### src/rtl/hazard_ctrl_if.sv
// hazard_ctrl_if: pipeline-stage signals exchanged between the datapath and the hazard unit.
interface hazard_ctrl_if #(parameter int REG_AW = 5);
    logic [REG_AW-1:0] rsD, rtD, rsE, rtE, writeregE, writeregM, writeregW;
    logic branchD, regwriteE, memtoregE, divE, regwriteM, memtoregM, regwriteW;
    logic mem_stall, excM;
    logic forwardaD, forwardbD;
    logic [1:0] forwardaE, forwardbE;
    logic stallF, stallD, stallE, stallM, stallW;
    logic flushD, flushE, flushM, flushW;
    logic div_busy, div_done;
    modport master (
        output rsD, rtD, rsE, rtE, writeregE, writeregM, writeregW,
        output branchD, regwriteE, memtoregE, divE, regwriteM, memtoregM, regwriteW,
        output mem_stall, excM,
        input  forwardaD, forwardbD, forwardaE, forwardbE,
        input  stallF, stallD, stallE, stallM, stallW,
        input  flushD, flushE, flushM, flushW, div_busy, div_done
    );
    modport slave (
        input  rsD, rtD, rsE, rtE, writeregE, writeregM, writeregW,
        input  branchD, regwriteE, memtoregE, divE, regwriteM, memtoregM, regwriteW,
        input  mem_stall, excM,
        output forwardaD, forwardbD, forwardaE, forwardbE,
        output stallF, stallD, stallE, stallM, stallW,
        output flushD, flushE, flushM, flushW, div_busy, div_done
    );
endinterface

### src/rtl/hazard_ctrl.sv
// hazard_ctrl: forwarding selects, load/branch/divider stalls and exception flushes for a 5-stage pipeline.
module hazard_ctrl #(
    parameter int REG_AW  = 5,
    parameter int DIV_LAT = 32
) (
    input logic clk,
    input logic resetn,
    hazard_ctrl_if.slave hz
);
    typedef enum logic [1:0] {IDLE, BUSY, DONE} divStateT;
    localparam logic [REG_AW-1:0] zeroReg = '0;
    divStateT state, stateNext;
    logic [7:0] cnt, cntNext;
    logic lwStall, brStall, divStall, anyStall;
    function automatic logic [1:0] fwdSel(input logic [REG_AW-1:0] r);
        return (r != zeroReg && r == hz.writeregM && hz.regwriteM) ? 2'b10 :
               (r != zeroReg && r == hz.writeregW && hz.regwriteW) ? 2'b01 : 2'b00;
    endfunction
    assign hz.forwardaD = hz.rsD != zeroReg && hz.rsD == hz.writeregM && hz.regwriteM;
    assign hz.forwardbD = hz.rtD != zeroReg && hz.rtD == hz.writeregM && hz.regwriteM;
    assign hz.forwardaE = fwdSel(hz.rsE);
    assign hz.forwardbE = fwdSel(hz.rtE);
    assign lwStall = hz.memtoregE && hz.writeregE != zeroReg &&
                     (hz.writeregE == hz.rsD || hz.writeregE == hz.rtD);
    assign brStall = hz.branchD &&
        ((hz.regwriteE && hz.writeregE != zeroReg && (hz.writeregE == hz.rsD || hz.writeregE == hz.rtD)) ||
         (hz.memtoregM && hz.writeregM != zeroReg && (hz.writeregM == hz.rsD || hz.writeregM == hz.rtD)));
    // The IDLE term lets the divide stall its first cycle without waiting for the state register.
    assign divStall = (state == IDLE && hz.divE) || state == BUSY;
    assign anyStall = lwStall || brStall || divStall || hz.mem_stall;
    assign hz.stallF = !hz.excM && anyStall;
    assign hz.stallD = !hz.excM && anyStall;
    assign hz.stallE = !hz.excM && (brStall || divStall || hz.mem_stall);
    assign hz.stallM = !hz.excM && hz.mem_stall;
    assign hz.stallW = !hz.excM && hz.mem_stall;
    assign hz.flushD = hz.excM;
    assign hz.flushE = hz.excM || ((lwStall || brStall) && !divStall && !hz.mem_stall);
    assign hz.flushM = hz.excM;
    assign hz.flushW = 1'b0;
    assign hz.div_busy = state == BUSY;
    assign hz.div_done = state == DONE;
    always_ff @(posedge clk or negedge resetn) begin
        if (!resetn) begin
            state <= IDLE;
            cnt   <= '0;
        end else begin
            state <= stateNext;
            cnt   <= cntNext;
        end
    end
    // The counter ignores mem_stall so the divide latency is fixed in cycles.
    always_comb begin
        stateNext = state;
        cntNext   = cnt;
        if (hz.excM) begin
            stateNext = IDLE;
            cntNext   = '0;
        end else begin
            case (state)
                IDLE: if (hz.divE) begin
                    stateNext = BUSY;
                    cntNext   = 8'(DIV_LAT - 1);
                end
                BUSY: begin
                    cntNext   = cnt <= 8'd1 ? 8'd0 : cnt - 8'd1;
                    stateNext = cnt <= 8'd1 ? DONE : BUSY;
                end
                default: begin
                    stateNext = IDLE;
                    cntNext   = '0;
                end
            endcase
        end
    end
endmodule

### src/flat_wrapper.sv
// flat-port wrapper written by rule: the top's interface ports become plain ports
module hazard_ctrl_flat 
#(
    parameter int REG_AW  = 5,
    parameter int DIV_LAT = 32
)
  (clk, resetn, hz_rsD, hz_rtD, hz_rsE, hz_rtE, hz_writeregE, hz_writeregM, hz_writeregW, hz_branchD, hz_regwriteE, hz_memtoregE, hz_divE, hz_regwriteM, hz_memtoregM, hz_regwriteW, hz_mem_stall, hz_excM, hz_forwardaD, hz_forwardbD, hz_forwardaE, hz_forwardbE, hz_stallF, hz_stallD, hz_stallE, hz_stallM, hz_stallW, hz_flushD, hz_flushE, hz_flushM, hz_flushW, hz_div_busy, hz_div_done);
  hazard_ctrl_if #(.REG_AW(REG_AW)) hz_i ();
  input logic clk;
  input logic resetn;
  input wire logic [$bits(hz_i.rsD)-1:0] hz_rsD;
  input wire logic [$bits(hz_i.rtD)-1:0] hz_rtD;
  input wire logic [$bits(hz_i.rsE)-1:0] hz_rsE;
  input wire logic [$bits(hz_i.rtE)-1:0] hz_rtE;
  input wire logic [$bits(hz_i.writeregE)-1:0] hz_writeregE;
  input wire logic [$bits(hz_i.writeregM)-1:0] hz_writeregM;
  input wire logic [$bits(hz_i.writeregW)-1:0] hz_writeregW;
  input wire logic [$bits(hz_i.branchD)-1:0] hz_branchD;
  input wire logic [$bits(hz_i.regwriteE)-1:0] hz_regwriteE;
  input wire logic [$bits(hz_i.memtoregE)-1:0] hz_memtoregE;
  input wire logic [$bits(hz_i.divE)-1:0] hz_divE;
  input wire logic [$bits(hz_i.regwriteM)-1:0] hz_regwriteM;
  input wire logic [$bits(hz_i.memtoregM)-1:0] hz_memtoregM;
  input wire logic [$bits(hz_i.regwriteW)-1:0] hz_regwriteW;
  input wire logic [$bits(hz_i.mem_stall)-1:0] hz_mem_stall;
  input wire logic [$bits(hz_i.excM)-1:0] hz_excM;
  output wire logic [$bits(hz_i.forwardaD)-1:0] hz_forwardaD;
  output wire logic [$bits(hz_i.forwardbD)-1:0] hz_forwardbD;
  output wire logic [$bits(hz_i.forwardaE)-1:0] hz_forwardaE;
  output wire logic [$bits(hz_i.forwardbE)-1:0] hz_forwardbE;
  output wire logic [$bits(hz_i.stallF)-1:0] hz_stallF;
  output wire logic [$bits(hz_i.stallD)-1:0] hz_stallD;
  output wire logic [$bits(hz_i.stallE)-1:0] hz_stallE;
  output wire logic [$bits(hz_i.stallM)-1:0] hz_stallM;
  output wire logic [$bits(hz_i.stallW)-1:0] hz_stallW;
  output wire logic [$bits(hz_i.flushD)-1:0] hz_flushD;
  output wire logic [$bits(hz_i.flushE)-1:0] hz_flushE;
  output wire logic [$bits(hz_i.flushM)-1:0] hz_flushM;
  output wire logic [$bits(hz_i.flushW)-1:0] hz_flushW;
  output wire logic [$bits(hz_i.div_busy)-1:0] hz_div_busy;
  output wire logic [$bits(hz_i.div_done)-1:0] hz_div_done;
  assign hz_i.rsD = hz_rsD;
  assign hz_i.rtD = hz_rtD;
  assign hz_i.rsE = hz_rsE;
  assign hz_i.rtE = hz_rtE;
  assign hz_i.writeregE = hz_writeregE;
  assign hz_i.writeregM = hz_writeregM;
  assign hz_i.writeregW = hz_writeregW;
  assign hz_i.branchD = hz_branchD;
  assign hz_i.regwriteE = hz_regwriteE;
  assign hz_i.memtoregE = hz_memtoregE;
  assign hz_i.divE = hz_divE;
  assign hz_i.regwriteM = hz_regwriteM;
  assign hz_i.memtoregM = hz_memtoregM;
  assign hz_i.regwriteW = hz_regwriteW;
  assign hz_i.mem_stall = hz_mem_stall;
  assign hz_i.excM = hz_excM;
  assign hz_forwardaD = hz_i.forwardaD;
  assign hz_forwardbD = hz_i.forwardbD;
  assign hz_forwardaE = hz_i.forwardaE;
  assign hz_forwardbE = hz_i.forwardbE;
  assign hz_stallF = hz_i.stallF;
  assign hz_stallD = hz_i.stallD;
  assign hz_stallE = hz_i.stallE;
  assign hz_stallM = hz_i.stallM;
  assign hz_stallW = hz_i.stallW;
  assign hz_flushD = hz_i.flushD;
  assign hz_flushE = hz_i.flushE;
  assign hz_flushM = hz_i.flushM;
  assign hz_flushW = hz_i.flushW;
  assign hz_div_busy = hz_i.div_busy;
  assign hz_div_done = hz_i.div_done;
  hazard_ctrl #(.REG_AW(REG_AW), .DIV_LAT(DIV_LAT)) u_core (.clk(clk), .resetn(resetn), .hz(hz_i));
endmodule
### config.mk
export PLATFORM = ihp-sg13g2
export DESIGN_NAME = hazard_ctrl_flat
export DESIGN_NICKNAME = d
export VERILOG_FILES = /design/src/rtl/hazard_ctrl_if.sv /design/src/rtl/hazard_ctrl.sv /design/src/flat_wrapper.sv
export SDC_FILE = /design/constraint.sdc
export NUM_CORES = 1
export LEC_CHECK = 0
export ABC_AREA = 1
export BUFFER_PORTS_ARGS = -buffer_cell sg13g2_buf_2
export CAP_MARGIN = 20
export CORE_ASPECT_RATIO = 1.1
export CORE_MARGIN = 17
export CORE_UTILIZATION = 35
export CTS_CLUSTER_DIAMETER = 120
export DETAILED_ROUTE_END_ITERATION = 7
export PLACE_DENSITY_LB_ADDON = 0.05
export SYNTH_ARGS = -nofsm -noshare
export SYNTH_HDL_FRONTEND = slang
export SYNTH_SLANG_ARGS = --single-unit
### constraint.sdc
create_clock -name clk -period 1.65 [get_ports clk]
set_clock_uncertainty 0.2 [all_clocks]
set_input_delay 0.0825 -clock clk [delete_from_list [all_inputs] [get_ports clk]]
set_output_delay 0.0825 -clock clk [all_outputs]
set_load 0.02 [all_outputs]
==> summary.txt, run 1 <==
CTS Sinks: 10
Slowest CP cell: dlygate4sd3_1
Max-Cap Viols: 0
Status: finished, final reports clean
Synth top area share: 22.3%
Post-CTS setup buffers: 0
Post-Synthesis Cells: 199
Post-CTS sizing: 0
Total chip power: 880 µW
Final hold viol count: 0
Crit path buf inv count: 3
CP max stage delay: 0.36 ns
Skew-Pair Late Insertion Delay: 0.16 ns
Starting DRT DRC Count: 98
Largest net degree at the start of global routing: 9
Final Hold Slack: 0.0867 ns
Clock buffer depth: 2
Seq/Total Area, Yosys: 22.3%
TNS Setup: 0 ns
Class of the worst hold path: flop to flop
Unrepaired setup endpoints after global routing: false
Yosys warning count: 1
Leakage: 0.203 µW
Critical path, cell by cell: dlygate4sd3_1, buf_2, nor2_1, nor2b_1, inv_1, o21ai_1
Worst-Margin Slew: 0.229 ns
Antenna cells: 0
Die width: 110 µm
Die ar.: 12800 µm²
CTS buffer count: 3
Total Routing Usage GR: 5.76%
Worst vdd ir: 1.85 mV
Cell Rows: 21
Antenna violations before repair: 0
Syn Area/Cell: 11.0 µm²
Final Cycle Share: 79.2%
CP Class: input port to flop
Yosys reg bits: 10
I/O Buffers: 61
Delay-heaviest family, CP: buffers and inverters
Detailed-route via count: 1326
Net count after synthesis: 245
Critical path capture point type: flop
P&R area growth vs syn: 27.3%
Post-Place Cells: 256
Hpwl dp: 4.63 mm
Ports: 63
Initial Util: 37.0%
Maximum fanout along the worst path: 8
Nets: 309
Period minus WS final: 1.31 ns
# setup viols final: 0
Critical path arrival: 1.14 ns
Clock Tree Root: buf_4
Gr ovfl total: 0
Mapped Area: 2200 µm²
DRC Markers: 0
Core Util, Final: 47.1%
Post-DRT Antenna Nets: 0
H-tree depth: 1
Max_slew headroom: 90.9%
Fmax: 766 MHz
Number of global-route vias before repair: 1485
CTS tree: done
Via/cell ratio: 5.08
Max-fanout violation count: 0
WL per Instance: 20.5 µm
Num tapcells: 0
Final std cells w/o fill: 261
CTS Hold Bufs: 2
Slew Viols, Final: 0
Worst setup SP type: input port
First drt pass iteration count: 4
Post-Route WL: 5.35 mm
First-pass GRT wire length: 8.65 mm
Power Dens Cells: 315 nW/µm²
Cell variety after synth: 22
Routability cong.: 0.534
Reg clk slew, reported paths: 0.04 ns
CP required: 1.48 ns
Core Region: 5940 µm²
Layout cell share with drive strength beyond 1: 28.0%
Main area contributors after synthesis: dfrbpq_1 (22%), xnor2_1 (13%), nand2_1 (10%), inv_1 (7.4%), o21ai_1 (7.4%)
Cell accounting for the most synthesized area: dfrbpq_1
Die height: 117 µm
==> synthesized netlist by cell type <==
| cell type | n |
|---|---|
| tielo | 1 |
| inv_1 | 30 |
| nor2_1 | 16 |
| nor2b_1 | 8 |
| nand4_1 | 4 |
| nand2_2 | 1 |
| nand2b_1 | 3 |
| inv_2 | 3 |
| nor4_1 | 10 |
| xor2_1 | 10 |
| nand2_1 | 31 |
| nor2_2 | 5 |
| o21ai_1 | 18 |
| nor3_1 | 5 |
| xnor2_1 | 19 |
| a22oi_1 | 3 |
| or2_1 | 2 |
| buf_1 | 5 |
| nand3b_1 | 1 |
| dfrbpq_1 | 10 |
| nand3_1 | 6 |
| a21oi_1 | 8 |
==> layout make-up <==
cell class | count | area (µm²)
clock buffer | 3 | 43.5
fill | 407 | 3150
inverter | 33 | 185
multi-input combinational | 150 | 1480
sequential | 10 | 490
tie | 1 | 7.26
timing repair buffer | 64 | 593
==> power breakdown <==
part           internal [µW]  switching [µW]  total, µW
logic                    139             197        336
clock network           66.6            49.5        116
registers                401            27.0        428
total                    606             274        880
==> kinds of logic (layout without fill, tap and decap cells) <==
| kind of cell | after synthesis | in the layout | share of synthesized area [%] |
|---|---|---|---|
| AO/OA/AOI/OAI | 29 | 29 | 12.2 |
| XOR/XNOR | 29 | 29 | 19.2 |
| buffers and inverters | 38 | 100 | 10.1 |
| flip-flops | 10 | 10 | 22.3 |
| other | 1 | 1 | 0.330 |
| AND/OR/NAND/NOR | 92 | 92 | 35.9 |
==> worst register-to-register path: cells and delay by family (launching register included) <==
family          cells  stage delay [ns]
compound gates      1             0.05
xor+xnor            1             0.10
buf+inv             2             0.08
flops               1             0.20
simple gates        6             0.51
==> metrics by stage <==
step / instance area, µm² / setup slack, ns
floorplan: 2200 / 0.456
global placement: 2720 / 0.371
detailed placement: 2720 / 0.379
CTS: 2800 / 0.348
global route: 2800 / 0.223
finish: 2800 / 0.344
==> routing by layer <==
| layer | GRT usage, % | routed length [µm] | vias to the layer above |
|---|---|---|---|
| Metal2 | 16.0 | 3220 | 547 |
| Metal3 | 8.11 | 2060 | 15 |
| Metal1 | - | - | 764 |
| Metal4 | 0 | 66 | 0 |
| Metal5 | 0 | 0 | - |
==> sequential cells by signal, summed over array words and instances (netlist names) <==
signal and flops:
u_core.cnt 8, u_core.state 2
==> cells in the final DEF (no fill, tap or decap) <==
cell and n:
buf_1 1, nand2_1 31, buf_4 3, nor3_1 5, nand3_1 6, nor4_1 10
nor2_2 5, xnor2_1 19, inv_2 3, nor2b_1 8, nand4_1 4, a21oi_1 8
buf_2 61, dfrbpq_1 10, tielo 1, nand2_2 1, o21ai_1 18, nor2_1 16
inv_1 30, nand2b_1 3, dlygate4sd3_1 2, a22oi_1 3, or2_1 2, nand3b_1 1
xor2_1 10
==> path summary, 6_finish.rpt <==
check	from	endpoint	slack, ns	cells after the start
min in group asynchronous	resetn	u_core.cnt[7]$_DFFE_PN0P_	0.25	2
worst max-delay path	hz_excM	u_core.cnt[4]$_DFFE_PN0P_	0.34	6
worst min-delay path	u_core.cnt[7]$_DFFE_PN0P_	u_core.cnt[7]$_DFFE_PN0P_	0.09	2
max in group asynchronous	resetn	u_core.cnt[3]$_DFFE_PN0P_	0.70	3
worst min register to register	u_core.cnt[7]$_DFFE_PN0P_	u_core.cnt[7]$_DFFE_PN0P_	0.09	2
worst max register to register	u_core.cnt[1]$_DFFE_PN0P_	u_core.cnt[6]$_DFFE_PN0P_	0.39	10
Power figures use the tool's default switching activity.
==> run 2: changes to the inputs <==
clock period = 1.3 ns   (was 1.65 ns; I/O delays follow)
==> summary.txt, run 2 (synthesized netlist as in run 1, its figures left out) <==
Status: finished, final reports clean
Routed wl Metal4: 117 µm
CP required: 1.14 ns
Antenna cells: 0
Largest registers: u_core.cnt x8, u_core.state x2
P&R area growth vs syn: 33.1%
Psw: 383 µW
Sw Ratio: 32.0%
Routability cong.: 0.533
TNS Setup: 0 ns
Critical path's most frequent cell: nor2_2
I/O Buffers: 61
Total Routing Usage GR: 5.82%
Fmax: 829 MHz
Period minus WS final: 1.21 ns
Largest Register: u_core.cnt
Antenna violations before repair: 0
Detailed-route via count: 1385
Final Cycle Share: 92.8%
Ports: 63
Slew Viols, Final: 0
WL per Instance: 20.4 µm
Most frequent cells in the layout: buf_2 (59), inv_1 (27), nand2_1 (27)
Number of global-route vias before repair: 1428
Gr ovfl total: 0
First drt pass iteration count: 4
Final hold viol count: 0
Die ar.: 12800 µm²
Num tapcells: 0
Nets: 318
Max reg flops: 8
Class of the worst hold path: flop to flop
Die width: 110 µm
Clock power share: 12.6%
First-pass GRT wire length: 8.58 mm
Max-fanout violation count: 0
Die height: 117 µm
Combinational power share: 41.0%
CTS buffer count: 3
Max-Cap Viols: 0
Largest net degree at the start of global routing: 9
# setup viols final: 0
Register share of total power: 46.4%
Initial Util: 37.0%
Cell Rows: 21
CTS tree: done
H-tree depth: 1
Reg clk slew, reported paths: 0.04 ns
Maximum fanout along the worst path: 3
Worst setup SP type: flop
Critical path capture point type: flop
Clock buffer depth: 2
Leakage: 0.200 µW
Int Power: 812 µW
DRT Metal2 WL: 3.32 mm
Routed wl Metal3: 2.05 mm
Uppermost routed layer: Metal4
Power Dens Cells: 408 nW/µm²
Fin area: 2920 µm²
CP Class: flop to flop
Max_slew headroom: 90.3%
Critical path, cell by cell: nor2_2, inv_2, nor2_2, inv_2, nor2_2, nand2_2, nor2_2, xnor2_1, nand2_1, o21ai_1
DRC Markers: 0
Slowest CP cell: dfrbpq_2
Clock Tree Root: buf_4
Layout cell share with drive strength beyond 1: 32.2%
Skew-Pair Late Insertion Delay: 0.17 ns
Worst vdd ir: 3.98 mV
Final std cells w/o fill: 270
Total chip power: 1190 µW
Starting DRT DRC Count: 45
Post-Route WL: 5.50 mm
Post-DRT Antenna Nets: 0
CTS Sinks: 10
Core Region: 5940 µm²
Worst-Margin Slew: 0.242 ns
Via/cell ratio: 5.13
Hpwl dp: 4.71 mm
Most common cell after layout, fill and taps aside: buf_2
Critical path arrival: 1.04 ns
Post-Place Cells: 259
Placed cell area: 2740 µm²
CP max stage delay: 0.20 ns
-- run 2: cell count changes in the layout (fill, tap and decap cells not counted), moves of 2 or more --
cell	change
nand2_2	+4
dfrbpq_2	+2
inv_1	-3
inv_2	+3
nand2_1	-4
buf_2	-2
nor2_1	-2
buf_1	+9
dfrbpq_1	-2
nor2_2	+2
buf_4	+2
-- run 2: power by group through the flow --
stage,registers [µW],logic [µW],clock network [µW]
6_report,555,489,151
5_1_grt,563,546,161
4_1_cts,547,442,153
3_5_place_dp,552,437,0
3_3_place_gp,554,435,0
2_1_floorplan,539,281,0
-- run 2: final timing paths --
check	startpoint	to	slack [ns]	depth (start not counted)
max in group asynchronous	resetn	u_core.cnt[2]$_DFFE_PN0P_	0.36	3
hold / removal	u_core.cnt[7]$_DFFE_PN0P_	u_core.cnt[7]$_DFFE_PN0P_	0.08	2
setup / recovery	u_core.cnt[1]$_DFFE_PN0P_	u_core.cnt[6]$_DFFE_PN0P_	0.09	10
setup reg to reg	u_core.cnt[1]$_DFFE_PN0P_	u_core.cnt[6]$_DFFE_PN0P_	0.09	10
hold reg to reg	u_core.cnt[7]$_DFFE_PN0P_	u_core.cnt[7]$_DFFE_PN0P_	0.08	2
min in group asynchronous	resetn	u_core.cnt[6]$_DFFE_PN0P_	0.24	2
-- run 2: timing repair --
item / CTS / global route
setup endpoints to repair: 0 / 8
endpoints found under the hold margin: 4 / 0
gates resized for setup: 0 / 16
setup buffers: 0 / 6
hold buffers: 2 / 0
-- run 2: worst max-delay path, delay by kind of cell, from the launching register on --
kind / cells / cell delay (ns)
xor+xnor: 1 / 0.10
simple gates: 6 / 0.45
flops: 1 / 0.20
buf+inv: 2 / 0.08
compound gates: 1 / 0.05
-- run 2: metrics by stage --
stage          util, %  setup slack [ns]  hold WS, ns
2_1_floorplan        -             0.141      -0.0380
3_5_place_dp      46.2            0.0657       0.0493
5_1_grt           49.2          -0.00178        0.107
3_3_place_gp      46.2            0.0659       0.0472
4_1_cts           47.4            0.0578       0.0827
6_report          49.2            0.0936       0.0818
-- run 2: metal layers --
| metal | global-route usage (%) | vias up |
|---|---|---|
| Metal1 | - | 790 |
| Metal2 | 16.3 | 570 |
| Metal3 | 8.11 | 25 |
| Metal4 | 0 | 0 |
| Metal5 | 0 | - |
-- run 2: cell type report --
type / instances / area, µm²
clock buffers: 3 / 43.5
fillers: 389 / 3020
inverters: 33 / 191
multi-input cells: 150 / 1520
flip-flops and latches: 10 / 494
tie cells: 1 / 7.26
repair buffers: 73 / 670
==> run 3: changes to the inputs <==
CORE_MARGIN = unset   (was 17)
CTS_BUF_LIST = sg13g2_buf_8 sg13g2_buf_16   (was unset)
==> summary.txt, run 3 (synthesized netlist as in run 1, its figures left out) <==
Worst vdd ir: 3.75 mV
Class of the worst hold path: input port to flop
Combinational power share: 36.5%
Final std cells w/o fill: 265
Antenna violations before repair: 0
Most frequent cells in the layout: buf_2 (59), inv_1 (30), nand2_1 (26)
Skew-Pair Late Insertion Delay: 0.12 ns
Max_slew headroom: 90.9%
Cell Rows: 21
CTS Sinks: 10
GR Util Metal2: 15.6%
Post-DRT Antenna Nets: 0
Clock Tree Root: buf_8
Int Power: 874 µW
Post-Route WL: 5.36 mm
Hpwl dp: 4.71 mm
Fillers: 390
Largest registers: u_core.cnt x8, u_core.state x2
Psw: 374 µW
Number of global-route vias before repair: 1458
Final setup margin: 0.108 ns
Antenna cells: 0
Starting DRT DRC Count: 62
Most common cell after layout, fill and taps aside: buf_2
GR peak layer: Metal2
Maximum fanout along the worst path: 3
Dpl ws: 0.0595 ns
Reg clk slew, reported paths: 0.02 ns
Max reg flops: 8
Grt Metal4 use: 0%
DRC Markers: 0
First drt pass iteration count: 4
Max-fanout violation count: 0
Critical path arrival: 0.98 ns
P&R area growth vs syn: 31.5%
Layout cell share with drive strength beyond 1: 30.2%
CTS tree: done
Gr ovfl total: 0
Critical path capture point type: flop
Total Routing Usage GR: 5.81%
Largest Register: u_core.cnt
Slew Viols, Final: 0
Post-Place Cells: 260
Num tapcells: 0
Die height: 118 µm
WL per Instance: 20.2 µm
Nets: 313
CP Class: flop to flop
CP required: 1.09 ns
Fmax: 839 MHz
Via/cell ratio: 5.09
Worst setup SP type: flop
Largest net degree at the start of global routing: 9
H-tree depth: 1
Metal3 usage: 8.55%
Power Dens Cells: 432 nW/µm²
Core Region: 5940 µm²
Initial Util: 37.0%
# setup viols final: 0
DRT Metal2 WL: 3.19 mm
Placed cell area: 2750 µm²
Routed wl Metal3: 2.11 mm
Register share of total power: 43.9%
Final hold viol count: 0
Clock power share: 19.6%
I/O Buffers: 61
Worst-Margin Slew: 0.228 ns
Total chip power: 1250 µW
Routed wl Metal4: 60 µm
Final Cycle Share: 91.7%
Routability cong.: 0.526
Unrepaired setup endpoints after global routing: true
Clock buffer depth: 2
Sw Ratio: 30.0%
Die ar.: 13100 µm²
Period minus WS final: 1.19 ns
Die width: 111 µm
Status: finished, final reports clean
Max-Cap Viols: 0
Leakage: 0.202 µW
Detailed-route via count: 1350
Ports: 63
Fin area: 2890 µm²
CTS buffer count: 3
First-pass GRT wire length: 8.63 mm
## run 3: changes by cell type in the layout (fill, tap and decap cells not counted), moves of 2 or more
cell | before | now
buf_1 | 10 | 6
inv_1 | 27 | 30
buf_8 | 0 | 3
dfrbpq_1 | 8 | 10
dfrbpq_2 | 2 | 0
inv_2 | 6 | 3
buf_4 | 5 | 2
## run 3: path summary, 6_finish.rpt
check / from / endpoint / slack (ns) / cells after the start
setup reg to reg: u_core.cnt[1]$_DFFE_PN0P_ / u_core.cnt[6]$_DFFE_PN0P_ / 0.11 / 10
setup / recovery: u_core.cnt[1]$_DFFE_PN0P_ / u_core.cnt[6]$_DFFE_PN0P_ / 0.11 / 10
min in group asynchronous: resetn / u_core.cnt[6]$_DFFE_PN0P_ / 0.28 / 2
max in group asynchronous: resetn / u_core.cnt[2]$_DFFE_PN0P_ / 0.33 / 3
hold reg to reg: u_core.cnt[7]$_DFFE_PN0P_ / u_core.cnt[7]$_DFFE_PN0P_ / 0.08 / 2
hold / removal: hz_excM / u_core.cnt[6]$_DFFE_PN0P_ / 0.03 / 4
## run 3: power groups by stage
stage	combinational (µW)	clock (µW)	sequential (µW)
floorplan	281	0	539
global placement	440	0	550
detailed placement	443	0	549
CTS	447	249	545
global route	517	267	554
finish	455	245	548
## run 3: through the flow
step | hold WS [ns] | TNS, ns | util [%]
after floorplan | -0.0380 | 0 | -
after detailed placement | 0.0477 | 0 | 46.3
final | 0.0255 | 0 | 48.6
after global routing | 0.0682 | -0.00170 | 48.6
after CTS | 0.0296 | 0 | 47.7
after global placement | 0.0469 | 0 | 46.3
## run 3: layer usage
| metal | vias up | part of all wire, % |
|---|---|---|
| Metal1 | 778 | - |
| Metal2 | 558 | 59 |
| Metal3 | 14 | 39 |
| Metal4 | 0 | 1.1 |
| Metal5 | - | 0 |
## run 3: critical path: stages, from the launching register on
cell and delay (ns):
dfrbpq_1 0.20, nor2_2 0.07, inv_2 0.04, nor2_2 0.08, inv_2 0.04, nor2_2 0.06, nand2_2 0.07, nor2_2 0.08
xnor2_1 0.10, nand2_1 0.06, o21ai_1 0.05
## run 3: what timing repair did
action | CTS | global route
setup buffers | 0 | 1
endpoints found under the setup margin | 0 | 9
endpoints found under the hold margin | 2 | 0
hold buffers | 1 | 0
gates resized for setup | 0 | 9
## run 3: layout make-up
| class | instances | area, µm² | area share, % |
|---|---|---|---|
| flip-flops and latches | 10 | 490 | 17.0 |
| repair buffers | 68 | 624 | 21.6 |
| tie cells | 1 | 7.26 | 0.251 |
| multi-input cells | 150 | 1510 | 52.3 |
| inverters | 33 | 185 | 6.41 |
| clock buffers | 3 | 70.8 | 2.45 |
